[config.mk]
export PLATFORM = asap7
export DESIGN_NAME = press_classify
export DESIGN_NICKNAME = d
export VERILOG_FILES = /design/src/rtl/press_classify_pkg.sv /design/src/rtl/press_classify_sat_cnt.sv /design/src/rtl/press_classify.sv
export SDC_FILE = /design/constraint.sdc
export NUM_CORES = 1
export LEC_CHECK = 0
export ABC_AREA = 1
export BUFFER_PORTS_ARGS = -buffer_cell BUFx3_ASAP7_75t_R
export CAP_MARGIN = 40
export CORE_UTILIZATION = 66
export CORNER = BC
export CTS_BUF_LIST = BUFx8_ASAP7_75t_R
export DETAILED_ROUTE_END_ITERATION = 6
export HOLD_SLACK_MARGIN = 5.0
export MAX_ROUTING_LAYER = M5
export PLACE_DENSITY = 0.88
export SYNTH_ARGS = -nofsm -noshare
export SYNTH_HDL_FRONTEND = slang
export SYNTH_HIERARCHICAL = 1
export SYNTH_MINIMUM_KEEP_SIZE = 0
export SYNTH_SLANG_ARGS = --single-unit
[constraint.sdc]
# times in ps, capacitances in fF
create_clock -name clk -period 480 [get_ports clk]
set_input_delay 48 -clock clk [delete_from_list [all_inputs] [get_ports clk]]
set_output_delay 48 -clock clk [all_outputs]
set_load 2 [all_outputs]
[src/rtl/press_classify_pkg.sv]
// press_classify_pkg: shared types and default constants for the key-press classifier.
//   state_t          - classifier FSM state encoding (3 bits; codes 5..7 are illegal)
//   LONG_TICKS_DEF   - default en-ticks of continuous press for a long press
//   DBL_TICKS_DEF    - default en-ticks of release gap for a double click
//   CW_DEF           - default tick counter width
package press_classify_pkg;

    localparam int unsigned LONG_TICKS_DEF = 100;
    localparam int unsigned DBL_TICKS_DEF  = 30;
    localparam int unsigned CW_DEF         = 8;

    typedef enum logic [2:0] {
        IDLE   = 3'd0,
        PRESS  = 3'd1,
        GAP    = 3'd2,
        PRESS2 = 3'd3,
        LONG   = 3'd4
    } state_t;

endpackage

[src/rtl/press_classify_sat_cnt.sv]
// sat_cnt: CW-bit tick counter with synchronous clear, enable-increment and
// saturation at all-ones.
//   clk  - clock, rising edge
//   rst  - asynchronous active-high reset (count -> 0)
//   clr  - clear to zero (wins over inc)
//   inc  - increment by one, holding at 2^CW-1
//   cnt  - current count
module sat_cnt #(
    parameter int unsigned CW = 8
) (
    input  logic          clk,
    input  logic          rst,
    input  logic          clr,
    input  logic          inc,
    output logic [CW-1:0] cnt
);

    always_ff @(posedge clk or posedge rst) begin
        if (rst) begin
            cnt <= '0;
        end else if (clr) begin
            cnt <= '0;
        end else if (inc && (cnt != {CW{1'b1}})) begin
            cnt <= cnt + CW'(1);
        end
    end

endmodule

[src/rtl/press_classify.sv]
// press_classify: classifies a debounced key level into short press, long
// press and double click events, advancing only on prescaler ticks (en).
//   clk     - sole clock, rising edge
//   rst     - asynchronous active-high reset
//   en      - tick qualifier shared with the upstream glitch filter
//   i       - debounced key level, 1 = pressed
//   short_p - one-clk pulse, short press
//   long_p  - one-clk pulse, long-press threshold reached
//   dbl_p   - one-clk pulse, double click
//   held    - level, high while in the long-hold state
// Build option: define PRESS_CLASSIFY_DBL_EN to enable double-click detection
// (GAP/PRESS2 states). Without it a release from PRESS reports short_p at once,
// dbl_p is tied low and DBL_TICKS is only range-checked.
module press_classify
    import press_classify_pkg::*;
#(
    parameter int unsigned LONG_TICKS = LONG_TICKS_DEF,
    parameter int unsigned DBL_TICKS  = DBL_TICKS_DEF,
    parameter int unsigned CW         = CW_DEF
) (
    input  logic clk,
    input  logic rst,
    input  logic en,
    input  logic i,
    output logic short_p,
    output logic long_p,
    output logic dbl_p,
    output logic held
);

    localparam logic [CW-1:0] LONG_LAST = CW'(LONG_TICKS - 1);

    // Reject parameter sets the counter cannot represent.
    if ((CW < 2) || (CW > 31) ||
        (LONG_TICKS < 2) || (LONG_TICKS > ((1 << CW) - 1)) ||
        (DBL_TICKS  < 2) || (DBL_TICKS  > ((1 << CW) - 1))) begin : g_param_check
        $error("press_classify: LONG_TICKS/DBL_TICKS must lie in 2..2^CW-1");
    end

    state_t        state;
    state_t        state_nxt;
    logic [CW-1:0] cnt;
    logic          cnt_clr;
    logic          cnt_inc;
    logic          short_n;
    logic          long_n;

`ifdef PRESS_CLASSIFY_DBL_EN
    localparam logic [CW-1:0] DBL_LAST = CW'(DBL_TICKS - 1);
    logic          dbl_n;
`endif

    // Tick counter: restarts on every state change, runs in timed states.
    assign cnt_clr = (state_nxt != state);
    assign cnt_inc = en && ((state == PRESS) || (state == GAP) || (state == PRESS2));

    sat_cnt #(
        .CW (CW)
    ) u_cnt (
        .clk (clk),
        .rst (rst),
        .clr (cnt_clr),
        .inc (cnt_inc),
        .cnt (cnt)
    );

    // State register.
    always_ff @(posedge clk or posedge rst) begin
        if (rst) begin
            state <= IDLE;
        end else begin
            state <= state_nxt;
        end
    end

    // Next state and pulse requests; nothing moves between en ticks.
    always_comb begin
        state_nxt = state;
        short_n   = 1'b0;
        long_n    = 1'b0;
`ifdef PRESS_CLASSIFY_DBL_EN
        dbl_n     = 1'b0;
`endif
        if (en) begin
            case (state)
                IDLE: begin
                    if (i) begin
                        state_nxt = PRESS;
                    end
                end
                PRESS: begin
                    // Release outranks the long threshold on the same tick.
                    if (!i) begin
`ifdef PRESS_CLASSIFY_DBL_EN
                        state_nxt = GAP;
`else
                        state_nxt = IDLE;
                        short_n   = 1'b1;
`endif
                    end else if (cnt == LONG_LAST) begin
                        state_nxt = LONG;
                        long_n    = 1'b1;
                    end
                end
`ifdef PRESS_CLASSIFY_DBL_EN
                GAP: begin
                    // A second press outranks gap expiry on the same tick.
                    if (i) begin
                        state_nxt = PRESS2;
                    end else if (cnt == DBL_LAST) begin
                        state_nxt = IDLE;
                        short_n   = 1'b1;
                    end
                end
                PRESS2: begin
                    // Holding the second press still counts as a double click.
                    if (!i) begin
                        state_nxt = IDLE;
                        dbl_n     = 1'b1;
                    end else if (cnt == LONG_LAST) begin
                        state_nxt = LONG;
                        dbl_n     = 1'b1;
                    end
                end
`endif
                LONG: begin
                    if (!i) begin
                        state_nxt = IDLE;
                    end
                end
                default: begin
                    state_nxt = IDLE;
                end
            endcase
        end
    end

    // Registered outputs: pulses last exactly the cycle after the tick.
    always_ff @(posedge clk or posedge rst) begin
        if (rst) begin
            short_p <= 1'b0;
            long_p  <= 1'b0;
            held    <= 1'b0;
        end else begin
            short_p <= short_n;
            long_p  <= long_n;
            held    <= (state_nxt == LONG);
        end
    end

`ifdef PRESS_CLASSIFY_DBL_EN
    always_ff @(posedge clk or posedge rst) begin
        if (rst) begin
            dbl_p <= 1'b0;
        end else begin
            dbl_p <= dbl_n;
        end
    end
`else
    assign dbl_p = 1'b0;
`endif

endmodule
[asap7_excerpts/config.mk]
# Some lines of asap7/config.mk
# A value set with ?= is a default, which the design's own settings replace.
export DONT_USE_CELLS          = *x1p*_ASAP7* *xp*_ASAP7*
export DONT_USE_CELLS          += SDF* ICG*
export PLACE_DENSITY ?= 0.60
export MIN_ROUTING_LAYER       ?= M2
export MIN_CLK_ROUTING_LAYER   ?= M4
export MAX_ROUTING_LAYER       ?= M7
[asap7_excerpts/tech.lef]
# Some lines of asap7/lef/asap7_tech_1x_201209.lef
LAYER M2
  TYPE ROUTING ;
  DIRECTION HORIZONTAL ;
  WIDTH 0.018 ;
  PITCH 0.045 0.036 ;
END M2
LAYER M3
  TYPE ROUTING ;
  DIRECTION VERTICAL ;
  PITCH 0.036 ;
  WIDTH 0.018 ;
END M3
LAYER M4
  TYPE ROUTING ;
  DIRECTION HORIZONTAL ;
  PITCH 0.048 ;
  WIDTH 0.024 ;
END M4
LAYER M5
  TYPE ROUTING ;
  DIRECTION VERTICAL ;
  PITCH 0.048 ;
  WIDTH 0.024 ;
END M5
LAYER M6
  TYPE ROUTING ;
  DIRECTION HORIZONTAL ;
  PITCH 0.064 ;
  WIDTH 0.032 ;
END M6
LAYER M7
  TYPE ROUTING ;
  DIRECTION VERTICAL ;
  PITCH 0.064 ;
  WIDTH 0.032 ;
  TYPE ROUTING ;
  DIRECTION VERTICAL ;
END M7
# Some lines of asap7/lef/asap7sc7p5t_28_R_1x_220121a.lef
SITE asap7sc7p5t
  CLASS CORE ;
  SIZE 0.054 BY 0.270 ;
END asap7sc7p5t
[asap7_excerpts/setRC.tcl]
# Some lines of asap7/setRC.tcl
# Resistance in kohm and capacitance in fF, per um of wire. Final timing uses extracted values instead.
set_layer_rc -layer M2 -resistance 4.62311E-02 -capacitance 1.84542E-01
set_layer_rc -layer M3 -resistance 3.63251E-02 -capacitance 1.53955E-01
set_layer_rc -layer M4 -resistance 2.03083E-02 -capacitance 1.89434E-01
set_layer_rc -layer M5 -resistance 1.93005E-02 -capacitance 1.71593E-01
set_layer_rc -layer M6 -resistance 1.18619E-02 -capacitance 1.76146E-01
set_layer_rc -layer M7 -resistance 1.25311E-02 -capacitance 1.47030E-01
set_wire_rc -signal -resistance 3.23151E-02 -capacitance 1.73323E-01
set_wire_rc -clock -resistance 5.13971E-02 -capacitance 1.44549E-01
[asap7_excerpts/cells.lib]
/* Parts of the Liberty data used for synthesis and timing (excerpt, values as in the source).
   Cells: for some kinds of gate, the type with the most total area after synthesis of the first
   run. Some cells of the worst setup path after synthesis of the first run are included. Delay
   tables are given for some arcs of that path. Further tables are examples, with their first few
   index points only. All files have the units and conditions of the first. Other cells, attributes
   and tables are omitted. */
/* asap7/lib/NLDM/asap7sc7p5t_AO_RVT_FF_nldm_211120.lib.gz */
library (asap7sc7p5t_AO_RVT_FF_nldm_211120) {
  delay_model : table_lookup;
  capacitive_load_unit (1,ff);
  leakage_power_unit : "1pW";
  time_unit : "1ps";
  voltage_unit : "1V";
  nom_temperature : 0;
  nom_voltage : 0.77;
  operating_conditions (PVT_0P77V_0C) {
    process : 1;
    temperature : 0;
    voltage : 0.77;
  }
  cell (AOI21x1_ASAP7_75t_R) {
    area : 0.11664;
    leakage_power () {
      value : 80.7926;
    }
    pin (Y) {
      direction : output;
      function : "(!A1 * !B) + (!A2 * !B)";
    }
    pin (A1) {
      direction : input;
      capacitance : 1.23979;
    }
    pin (A2) {
      direction : input;
      capacitance : 1.08977;
    }
    pin (B) {
      direction : input;
      capacitance : 1.24162;
    }
  }
}
/* asap7/lib/NLDM/asap7sc7p5t_OA_RVT_FF_nldm_211120.lib.gz */
library (asap7sc7p5t_OA_RVT_FF_nldm_211120) {
  lu_table_template (delay_template_7x7_x1) {
    variable_1 : input_net_transition;
    variable_2 : total_output_net_capacitance;
  }
  power_lut_template (power_template_7x7_x1) {
    variable_1 : input_transition_time;
    variable_2 : total_output_net_capacitance;
  }
  cell (OAI21x1_ASAP7_75t_R) {
    area : 0.11664;
    leakage_power () {
      value : 91.5746;
    }
    pin (Y) {
      direction : output;
      function : "(!A1 * !A2) + (!B)";
      timing () {
        related_pin : "A2";
        timing_sense : negative_unate;
        timing_type : combinational;
        cell_rise (delay_template_7x7_x1) {
          index_1 ("5, 10, 20, 40, 80, 160, 320");
          index_2 ("0.72, 1.44, 2.88, 5.76, 11.52, 23.04, 46.08");
          values ( \
            "7.62249, 9.5004, 13.1941, 20.5259, 35.1274, 64.3086, 122.646", \
            "8.79694, 10.7015, 14.4116, 21.754, 36.3768, 65.5727, 123.861", \
            "10.6223, 12.7978, 16.8088, 24.1873, 38.8103, 68.0325, 126.366", \
            "13.2696, 15.9262, 20.5735, 28.794, 43.4584, 72.717, 131.206", \
            "17.2274, 20.5181, 26.2519, 36.0986, 52.9224, 82.4706, 140.835", \
            "23.354, 27.4966, 34.5892, 46.7621, 66.4664, 100.974, 160.968", \
            "32.9131, 38.2257, 47.4283, 62.7154, 87.3468, 128.026, 197.173" \
          );
        }
      }
      internal_power () {
        related_pin : "B";
        when : "(!A1 * A2)";
        rise_power (power_template_7x7_x1) {
          index_1 ("5, 10, 20");
          index_2 ("0.72, 1.44, 2.88");
          values ( \
            "0.448331, 0.457, 0.469057", \
            "0.437945, 0.443176, 0.454229", \
            "0.438069, 0.442039, 0.446175" \
          );
        }
      }
    }
    pin (A1) {
      direction : input;
      capacitance : 1.23921;
    }
    pin (A2) {
      direction : input;
      capacitance : 1.07892;
    }
    pin (B) {
      direction : input;
      capacitance : 1.37889;
    }
  }
}
/* asap7/lib/NLDM/asap7sc7p5t_SIMPLE_RVT_FF_nldm_211120.lib.gz */
library (asap7sc7p5t_SIMPLE_RVT_FF_nldm_250407) {
  lu_table_template (delay_template_7x7) {
    variable_1 : input_net_transition;
    variable_2 : total_output_net_capacitance;
  }
  cell (NAND2x1_ASAP7_75t_R) {
    area : 0.08748;
    cell_leakage_power : 73.0228;
    leakage_power () {
      value : 73.0228;
    }
    pin (Y) {
      direction : output;
      function : "(!A) + (!B)";
      timing () {
        related_pin : "B";
        timing_sense : negative_unate;
        timing_type : combinational;
        cell_rise (delay_template_7x7) {
          index_1 ("5, 10, 20, 40, 80, 160, 320");
          index_2 ("0.72, 1.44, 2.88, 5.76, 11.52, 23.04, 46.08");
          values ( \
            "6.22961, 8.31209, 12.2772, 19.9626, 35.14, 65.3641, 125.764", \
            "7.80387, 9.91639, 13.8902, 21.6295, 36.8554, 67.1283, 127.512", \
            "10.0462, 12.84, 17.2648, 25.0184, 40.2995, 70.6058, 131.058", \
            "13.3297, 16.99, 22.7989, 31.8865, 47.2529, 77.6117, 138.115", \
            "18.2496, 23.0692, 30.6842, 42.7136, 61.0688, 91.7357, 152.261", \
            "25.8527, 32.0535, 42.1948, 58.0262, 82.2779, 119.461, 180.477", \
            "38.1517, 46.3585, 59.5284, 80.5217, 112.785, 161.697, 236.168" \
          );
        }
      }
    }
    pin (A) {
      direction : input;
      capacitance : 1.07898;
    }
    pin (B) {
      direction : input;
      capacitance : 1.08055;
    }
  }
  cell (NOR2x1_ASAP7_75t_R) {
    area : 0.08748;
    cell_leakage_power : 45.8729;
    leakage_power () {
      value : 45.8729;
    }
    pin (Y) {
      direction : output;
      function : "(!A * !B)";
    }
    pin (A) {
      direction : input;
      capacitance : 1.08944;
    }
    pin (B) {
      direction : input;
      capacitance : 1.10419;
    }
  }
}
/* asap7/lib/NLDM/asap7sc7p5t_SEQ_RVT_FF_nldm_220123.lib */
library (asap7sc7p5t_SEQ_RVT_FF_nldm_220123) {
  power_lut_template (passive_power_template_7x1) {
    variable_1 : input_transition_time;
  }
  cell (DFFASRHQNx1_ASAP7_75t_R) {
    area : 0.37908;
    leakage_power () {
      value : 190.671;
    }
    pin (QN) {
      direction : output;
      function : "IQN";
    }
    pin (CLK) {
      direction : input;
      capacitance : 0.503152;
      internal_power () {
        when : "(!D * !RESETN * !SETN * !QN)";
        rise_power (passive_power_template_7x1) {
          index_1 ("5, 10");
          values ( \
            "0.3345, 0.32966" \
          );
        }
      }
    }
    pin (D) {
      direction : input;
      capacitance : 0.623429;
    }
    pin (RESETN) {
      direction : input;
      capacitance : 0.802909;
    }
    pin (SETN) {
      direction : input;
      capacitance : 1.16446;
    }
    ff (IQN,IQNN) {
      clear : "!SETN";
      clocked_on : "CLK";
      next_state : "!D";
      preset : "!RESETN";
    }
  }
}
# The excerpt's cells in the synthesized netlist of the first run
[synth_cell_usage] lib_cell="DFFASRHQNx1" n=14 total_area_um2=5.307
[synth_cell_usage] lib_cell="OAI21x1" n=13 total_area_um2=1.516
[synth_cell_usage] lib_cell="NOR2x1" n=17 total_area_um2=1.487
[synth_cell_usage] lib_cell="NAND2x1" n=12 total_area_um2=1.050
[synth_cell_usage] lib_cell="AOI21x1" n=8 total_area_um2=0.933
[synth_cell_usage] lib_cell="types not in the excerpt (19)" n=54 total_area_um2=5.045
[synth_cell_usage] lib_cell="total" n=118 total_area_um2=15.338

# Cell delays on the worst setup path before layout of the first run
# OpenSTA, ideal clock, no wires.
[synth_path_start] kind="register -> register" launch_clk_at_ps=0.0
[synth_path_arcs] lib_cell="DFFASRHQNx1" arc="CLK->QN" edge_in_out="rise->rise" input_transition_ps=0.0 load_cap_fF=5.18 cell_delay_ps=52.5 out_arrival_ps=52.5
[synth_path_arcs] lib_cell="INVx1" arc="A->Y" edge_in_out="rise->fall" input_transition_ps=40.6 load_cap_fF=2.68 cell_delay_ps=18.0 out_arrival_ps=70.5
[synth_path_arcs] lib_cell="AND2x2" arc="A->Y" edge_in_out="fall->fall" input_transition_ps=22.2 load_cap_fF=1.08 cell_delay_ps=19.8 out_arrival_ps=90.3
[synth_path_arcs] lib_cell="NAND2x1" arc="B->Y" edge_in_out="fall->rise" input_transition_ps=6.7 load_cap_fF=2.04 cell_delay_ps=10.5 out_arrival_ps=100.9
[synth_path_arcs] lib_cell="NOR2x2" arc="A->Y" edge_in_out="rise->fall" input_transition_ps=18.6 load_cap_fF=2.32 cell_delay_ps=11.8 out_arrival_ps=112.6
[synth_path_arcs] lib_cell="OAI21x1" arc="A2->Y" edge_in_out="fall->rise" input_transition_ps=12.8 load_cap_fF=3.67 cell_delay_ps=17.1 out_arrival_ps=129.7
[synth_path_arcs] lib_cell="XOR2x1" arc="A->Y" edge_in_out="rise->rise" input_transition_ps=28.0 load_cap_fF=2.22 cell_delay_ps=22.2 out_arrival_ps=151.9
[synth_path_arcs] lib_cell="NAND2x2" arc="B->Y" edge_in_out="rise->fall" input_transition_ps=21.7 load_cap_fF=1.32 cell_delay_ps=7.6 out_arrival_ps=159.5
[synth_path_arcs] lib_cell="INVx2" arc="A->Y" edge_in_out="fall->rise" input_transition_ps=9.6 load_cap_fF=12.78 cell_delay_ps=21.5 out_arrival_ps=181.0
[synth_path_arcs] lib_cell="OAI21x1" arc="B->Y" edge_in_out="rise->fall" input_transition_ps=39.3 load_cap_fF=1.24 cell_delay_ps=13.9 out_arrival_ps=195.0
[synth_path_arcs] lib_cell="AOI21x1" arc="B->Y" edge_in_out="fall->rise" input_transition_ps=17.5 load_cap_fF=0.62 cell_delay_ps=10.5 out_arrival_ps=205.5
[synth_path_end] arrival_ps=205.5 required_ps=464.6 setup_slack_ps=259.1

==> results of run 1 <==
==> worst min path at each step <==
stage                            start      endpoint
after global routing               rst        long_p
after floorplan           u_cnt/cnt[1]  u_cnt/cnt[1]
final                              rst        long_p
after global placement    u_cnt/cnt[1]  u_cnt/cnt[1]
after detailed placement  u_cnt/cnt[1]  u_cnt/cnt[1]
after CTS                          rst        long_p
==> sequential cells by signal, summed over array words and instances, names as in the netlist <==
name and cells:
held 1, long_p 1, short_p 1, state 3, u_cnt/cnt 8
==> layout make-up <==
| cell class | count | area [um^2] |
|---|---|---|
| multi-input combinational | 76 | 8.60 |
| sequential | 14 | 5.31 |
| fill | 114 | 4.13 |
| inverter | 23 | 1.08 |
| tap | 34 | 0.991 |
| tie | 15 | 0.656 |
| clock buffer | 3 | 0.525 |
| timing repair buffer | 6 | 0.525 |
==> critical path, stage by stage (launching register included) <==
cell and delay (ps):
DFFASRHQNx1_ASAP7_75t_R 57, INVx1_ASAP7_75t_R 19, AND2x2_ASAP7_75t_R 20, NAND2x1_ASAP7_75t_R 11
NOR2x2_ASAP7_75t_R 12, OAI21x1_ASAP7_75t_R 18, XOR2x1_ASAP7_75t_R 23, NAND2x2_ASAP7_75t_R 8
INVx2_ASAP7_75t_R 23, OAI21x1_ASAP7_75t_R 16, AOI21x1_ASAP7_75t_R 11
==> cells in the final DEF (no fill, tap or decap), drive strengths merged <==
master,count
OAI21,13
INV,23
OR2,1
NAND3,6
AND3,1
BUF,9
AND2,6
DFFASRHQN,14
TIEHI,14
AOI21,8
NOR2,20
TIELO,1
XOR2,2
NOR3,1
NAND2,17
AND4,1
==> synthesized netlist by cell type (all sizes together) <==
cell / number / area (um^2)
AND2: 6 / 0.583
INV: 23 / 1.08
NOR2: 20 / 1.92
AOI21: 8 / 0.933
TIEHI: 2 / 0.0875
XOR2: 2 / 0.335
TIELO: 1 / 0.0437
OAI21: 13 / 1.52
DFFASRHQN: 14 / 5.31
AND3: 1 / 0.0875
BUF: 2 / 0.219
OR2: 1 / 0.0875
NAND3: 6 / 1.09
NAND2: 17 / 1.78
AND4: 1 / 0.102
NOR3: 1 / 0.160
==> layer usage <==
metal / share of wire / up-vias / wire [um] / track usage
M1: - / 377 / - / -
M6: 0 / 0 / 0 / -
M3: 0.52 / 46 / 120 / 0.142
M7: 0 / - / 0 / -
M2: 0.37 / 553 / 87 / 0.161
M5: 0.026 / 0 / 6 / 0.0312
M4: 0.077 / 9 / 18 / 0.0143
==> power breakdown <==
group | switching, mW | total [mW] | leakage (nW) | internal, mW
clock network | 0.0144 | 0.0427 | 0.457 | 0.0283
logic | 0.0249 | 0.0357 | 6.84 | 0.0108
registers | 0.00516 | 0.0345 | 1.42 | 0.0293
total | 0.0445 | 0.113 | 8.71 | 0.0684
==> stage by stage <==
stage / total power, mW / cell area, um^2 / utilization
CTS: 0.113 / 17.7 / 0.811
global route: 0.116 / 17.7 / 0.811
finish: 0.113 / 17.7 / 0.811
detailed placement: 0.0706 / 17.2 / 0.787
floorplan: 0.0679 / 15.9 / -
global placement: 0.0698 / 17.2 / 0.787
==> logic make-up (layout without fill, tap and decap cells) <==
group | Yosys count | count (layout) | share of synthesized area
buf+inv | 25 | 32 | 0.0846
xor+xnor | 2 | 2 | 0.0219
other cells | 3 | 15 | 0.00856
flops | 14 | 14 | 0.346
compound gates | 21 | 21 | 0.160
simple gates | 53 | 53 | 0.379
==> reports/metrics.csv, run 1 <==
stage;metric;value;unit
clock_network;cts_tree;built;
place;hpwl;190;um
detailed_routing;drt.antenna.violating_nets;0;
yosys;yosysWarnings;33;
detailed_routing;finalWirelength;233;um
final_layout;antenna-diode-count;0;
yosys;synth_seq_cells;14;
timing;clock-skew-final;0.841;ps
worst_setup_path;setup.reg_to_reg.worst_slack;245;ps
worst_setup_path;worst_ep_arrival_time;254;ps
floorplan;die-area;46.5;um^2
worst_setup_path;worst-path-max-fanout;9;
floorplan;core_area;21.8;um^2
timing;timing_max_transition_violations_final;0;
timing;period_share;0.489;
floorplan;top_level_ports;8;
final_layout;flow.area_growth_from_synthesis;15.3;%
clock_network;max-clock-path-buffers;2;
timing;max_freq;4260;MHz
detailed_routing;drt-pass1-iter-count;2;
clock_network;buffer_count_from_post_cts_setup_fixing;0;
worst_setup_path;timing.rr.end;u_cnt/cnt[3];
worst_setup_path;critical_path.startpoint;u_cnt/cnt[0];
floorplan;die_h;6.82;um
timing;finalSetupViolations;0;
timing;rsz0062_at_grt;no;
floorplan;num_rows;17;
final_layout;instances_no_fill;171;
worst_hold_path;hold_path_class;primary input to asynchronous set/reset pin;
detailed_routing;dr_total_vias;985;
final_layout;finish.net_count;143;
floorplan;initial_util;0.703;
global_route;grt_start_max_net_pins;10;
clock_network;clk_root_buffer_cell;BUFx8_ASAP7_75t_R;
final_layout;post_route_cells_drive_above_1_share;0.212;
timing;fin_ws;245;ps
worst_setup_path;critPathRequiredTime;499;ps
worst_setup_path;worst_r2r_path_depth;10;
worst_setup_path;cp-end-kind;flop;
clock_network;post_cts.resized_instances;0;
clock_network;cts_made_buffers;3;
pwr;vdd_ir_drop_max;2.44;mV
detailed_routing;routed_wire_length_per_instance;1.36;um
clock_network;cts_num_sinks;14;
timing;transition_time_at_the_pin_with_the_least_slew_margin;71.0;ps
outcome;outcome;finished, final reports clean;
yosys;synth_cell_types;24;
worst_setup_path;critPathKind;flop to flop;
place;io_buffer_count;6;
yosys;synthCells;118;
timing;finalHoldViolCount;0;
pwr;leakagePower;8.71;nW
clock_network;clk_pin_slew_worst_paths;9;ps
clock_network;number_of_hold_repair_buffers_added_at_the_cts_stage;0;
worst_setup_path;startpoint_type;flop;
floorplan;die-width;6.82;um
detailed_routing;via_to_cell_ratio;5.76;
clock_network;clock_tree.htree_level_count;1;
place;gp_congestion;0.526;
place;preCtsSetupSlack;247;ps
run;max_cap_violations;0;
pwr;power_per_cell_area;6390;nW/um^2
detailed_routing;dr.first_iter.drc_count;29;
worst_setup_path;endpoint;u_cnt/cnt[3];
timing;slew_headroom;0.778;
global_route;grtUsageTotal;0.0926;
global_route;first_global_vias;918;
detailed_routing;detail_route.drc_violations;0;
timing;tns;0;ps
yosys;postSynthAreaPerCell;0.130;um^2
timing;hold_slack;21.0;ps
global_route;grt_pass1_wl;394;um
clock_network;clkLatencyLatePin;33;ps
yosys;syn-cell-area;15.3;um^2
timing;post-route-min-period;235;ps
place;dp_cells;168;
global_route;remaining_global_route_overflow;0;
worst_setup_path;r2r_start;u_cnt/cnt[0];
yosys;synth_seq_area_share;0.346;
No activity file was read; power rests on OpenSTA's default activity.
==> run 2: changes to the inputs <==
--- a/config.mk
+++ b/config.mk
@@ -8,13 +8,13 @@
 export ABC_AREA = 1
 export BUFFER_PORTS_ARGS = -buffer_cell BUFx3_ASAP7_75t_R
 export CAP_MARGIN = 40
-export CORE_UTILIZATION = 66
+export CORE_UTILIZATION = 61
 export CORNER = BC
 export CTS_BUF_LIST = BUFx8_ASAP7_75t_R
 export DETAILED_ROUTE_END_ITERATION = 6
 export HOLD_SLACK_MARGIN = 5.0
 export MAX_ROUTING_LAYER = M5
-export PLACE_DENSITY = 0.88
+export PLACE_DENSITY = 0.82
 export SYNTH_ARGS = -nofsm -noshare
 export SYNTH_HDL_FRONTEND = slang
 export SYNTH_HIERARCHICAL = 1
==> constraint.sdc (replaced) <==
# times in ps, capacitances in fF
create_clock -name clk -period 220 [get_ports clk]
set_input_delay 22 -clock clk [delete_from_list [all_inputs] [get_ports clk]]
set_output_delay 22 -clock clk [all_outputs]
set_load 2 [all_outputs]
==> reports/metrics.csv, run 2 (synthesis results as in run 1) <==
stage;metric;value;unit
timing;timing_max_transition_violations_final;0;
timing;finalSetupViolations;0;
detailed_routing;dr_total_vias;1043;
final_layout;post_route_cells_drive_above_1_share;0.280;
worst_setup_path;worst_r2r_path_depth;10;
run;max_cap_violations;0;
timing;hold_slack;7.62;ps
place;io_buffer_count;6;
worst_setup_path;startpoint_type;flop;
floorplan;num_rows;18;
timing;rsz0062_at_grt;no;
timing;clock-skew-final;0.938;ps
clock_network;max-clock-path-buffers;2;
timing;fin_ws;6.39;ps
final_layout;antenna-diode-count;0;
timing;max_freq;4680;MHz
final_layout;flow.area_growth_from_synthesis;24.0;%
detailed_routing;finalWirelength;263;um
worst_setup_path;critPathKind;flop to flop;
worst_setup_path;r2r_start;state[1];
place;gp_congestion;0.562;
detailed_routing;dr.first_iter.drc_count;15;
detailed_routing;via_to_cell_ratio;5.61;
timing;tns;0;ps
clock_network;clock_tree.htree_level_count;1;
final_layout;leading_registers_by_flop_count;u_cnt/cnt: 8 flops, state: 3 flops;
clock_network;cts_made_buffers;3;
floorplan;top_level_ports;8;
global_route;remaining_global_route_overflow;0;
global_route;first_global_vias;975;
pwr;power_per_cell_area;14800;nW/um^2
final_layout;regArea;5.31;um^2
worst_setup_path;timing.rr.end;u_cnt/cnt[7];
pwr;vdd_ir_drop_max;6.20;mV
final_layout;commonest_cells_after_routing_fill_and_taps_aside;20 x INVx1_ASAP7_75t_R, 17 x NOR2x1_ASAP7_75t_R, 15 x BUFx3_ASAP7_75t_R;
detailed_routing;routed_wire_length_per_instance;1.41;um
timing;post-route-min-period;214;ps
pwr;leakagePower;10.4;nW
worst_setup_path;setup.reg_to_reg.worst_slack;6;ps
detailed_routing;drt.antenna.violating_nets;0;
floorplan;die-width;7.01;um
place;dp_cells;179;
worst_setup_path;worst_ep_arrival_time;241;ps
final_layout;nFillCells;121;
final_layout;finish.net_count;155;
worst_setup_path;worst-path-max-fanout;9;
global_route;grt_start_max_net_pins;10;
floorplan;die-area;49.2;um^2
global_route;grtUsageTotal;0.0890;
final_layout;multi_input_comb_area;8.60;um^2
worst_setup_path;cp-end-kind;flop;
global_route;grt_pass1_wl;432;um
clock_network;clk_pin_slew_worst_paths;10;ps
clock_network;clkLatencyLatePin;33;ps
detailed_routing;detail_route.drc_violations;0;
outcome;outcome;finished, final reports clean;
final_layout;largest_register_ff_count;8;
clock_network;cts_tree;built;
clock_network;cts_num_sinks;14;
floorplan;core_area;24.1;um^2
final_layout;final_common_cell;INVx1_ASAP7_75t_R;
clock_network;post_cts.resized_instances;0;
worst_hold_path;hold_path_class;primary input to asynchronous set/reset pin;
timing;slew_headroom;0.777;
timing;period_share;0.971;
place;preCtsSetupSlack;10.0;ps
place;hpwl;193;um
final_layout;instances_no_fill;186;
final_layout;register_ranked_first_by_flip_flop_count;u_cnt/cnt;
detailed_routing;drt-pass1-iter-count;2;
clock_network;clk_root_buffer_cell;BUFx8_ASAP7_75t_R;
timing;finalHoldViolCount;0;
floorplan;initial_util;0.635;
worst_setup_path;critPathRequiredTime;248;ps
floorplan;die_h;7.01;um
timing;transition_time_at_the_pin_with_the_least_slew_margin;71.3;ps
==> run 2: routing by layer <==
| layer | part of all wire | GRT usage | vias to the layer above | wire length, um |
|---|---|---|---|---|
| M7 | 0 | - | - | 0 |
| M6 | 0 | - | 0 | 0 |
| M5 | 0.023 | 0.0215 | 0 | 6 |
| M4 | 0.11 | 0.0194 | 8 | 30 |
| M3 | 0.50 | 0.137 | 75 | 132 |
| M2 | 0.36 | 0.156 | 557 | 94 |
| M1 | - | - | 403 | - |
==> run 2: how the worst max path moves through the flow <==
stage | slack [ps] | from | cells after the start | end
4_1_cts | 6 | state[0] | 9 | u_cnt/cnt[7]
3_5_place_dp | 10 | state[1] | 9 | u_cnt/cnt[7]
2_1_floorplan | 5 | u_cnt/cnt[0] | 10 | u_cnt/cnt[0]
5_1_grt | 0.5 | state[1] | 10 | u_cnt/cnt[7]
3_3_place_gp | 13 | state[1] | 10 | u_cnt/cnt[7]
6_report | 6 | state[1] | 10 | u_cnt/cnt[7]
==> run 2: critical path, cell delays in order, from the launching register on <==
cell                     delay (ps)
DFFASRHQNx1_ASAP7_75t_R          61
INVx3_ASAP7_75t_R                15
NOR2x2_ASAP7_75t_R               12
NAND3x2_ASAP7_75t_R              15
INVx1_ASAP7_75t_R                10
AOI21x1_ASAP7_75t_R              17
AOI21x1_ASAP7_75t_R              13
NAND2x2_ASAP7_75t_R              12
INVx3_ASAP7_75t_R                15
NAND3x1_ASAP7_75t_R              21
OAI21x1_ASAP7_75t_R              11
==> run 2: what timing repair did <==
item,CTS,global route
setup buffers,0,1
endpoints found under the hold margin,15,0
endpoints found under the setup margin,0,1
hold buffers,2,0
==> run 2: report_power, final <==
group / switching [mW] / total [mW] / leakage, nW / internal (mW)
clock: 0.0337 / 0.116 / 0.609 / 0.0819
combinational: 0.0663 / 0.0974 / 8.40 / 0.0311
sequential: 0.00362 / 0.0675 / 1.42 / 0.0639
==> run 2: area by class of cell <==
type,instances,share of cell area
Multi-Input combinational cell,76,0.452
Tie cell,15,0.0345
Inverter,23,0.0575
Sequential cell,14,0.279
Clock buffer,4,0.0368
Tap cell,36,0.0552
Timing Repair Buffer,18,0.0844
==> run 2: metrics by stage <==
stage | cell area (um^2) | power [mW] | util
3_3_place_gp | 18.0 | 0.158 | 0.746
3_5_place_dp | 18.0 | 0.160 | 0.746
5_1_grt | 19.0 | 0.289 | 0.787
6_report | 19.0 | 0.281 | 0.787
4_1_cts | 18.9 | 0.276 | 0.781
2_1_floorplan | 15.9 | 0.149 | -
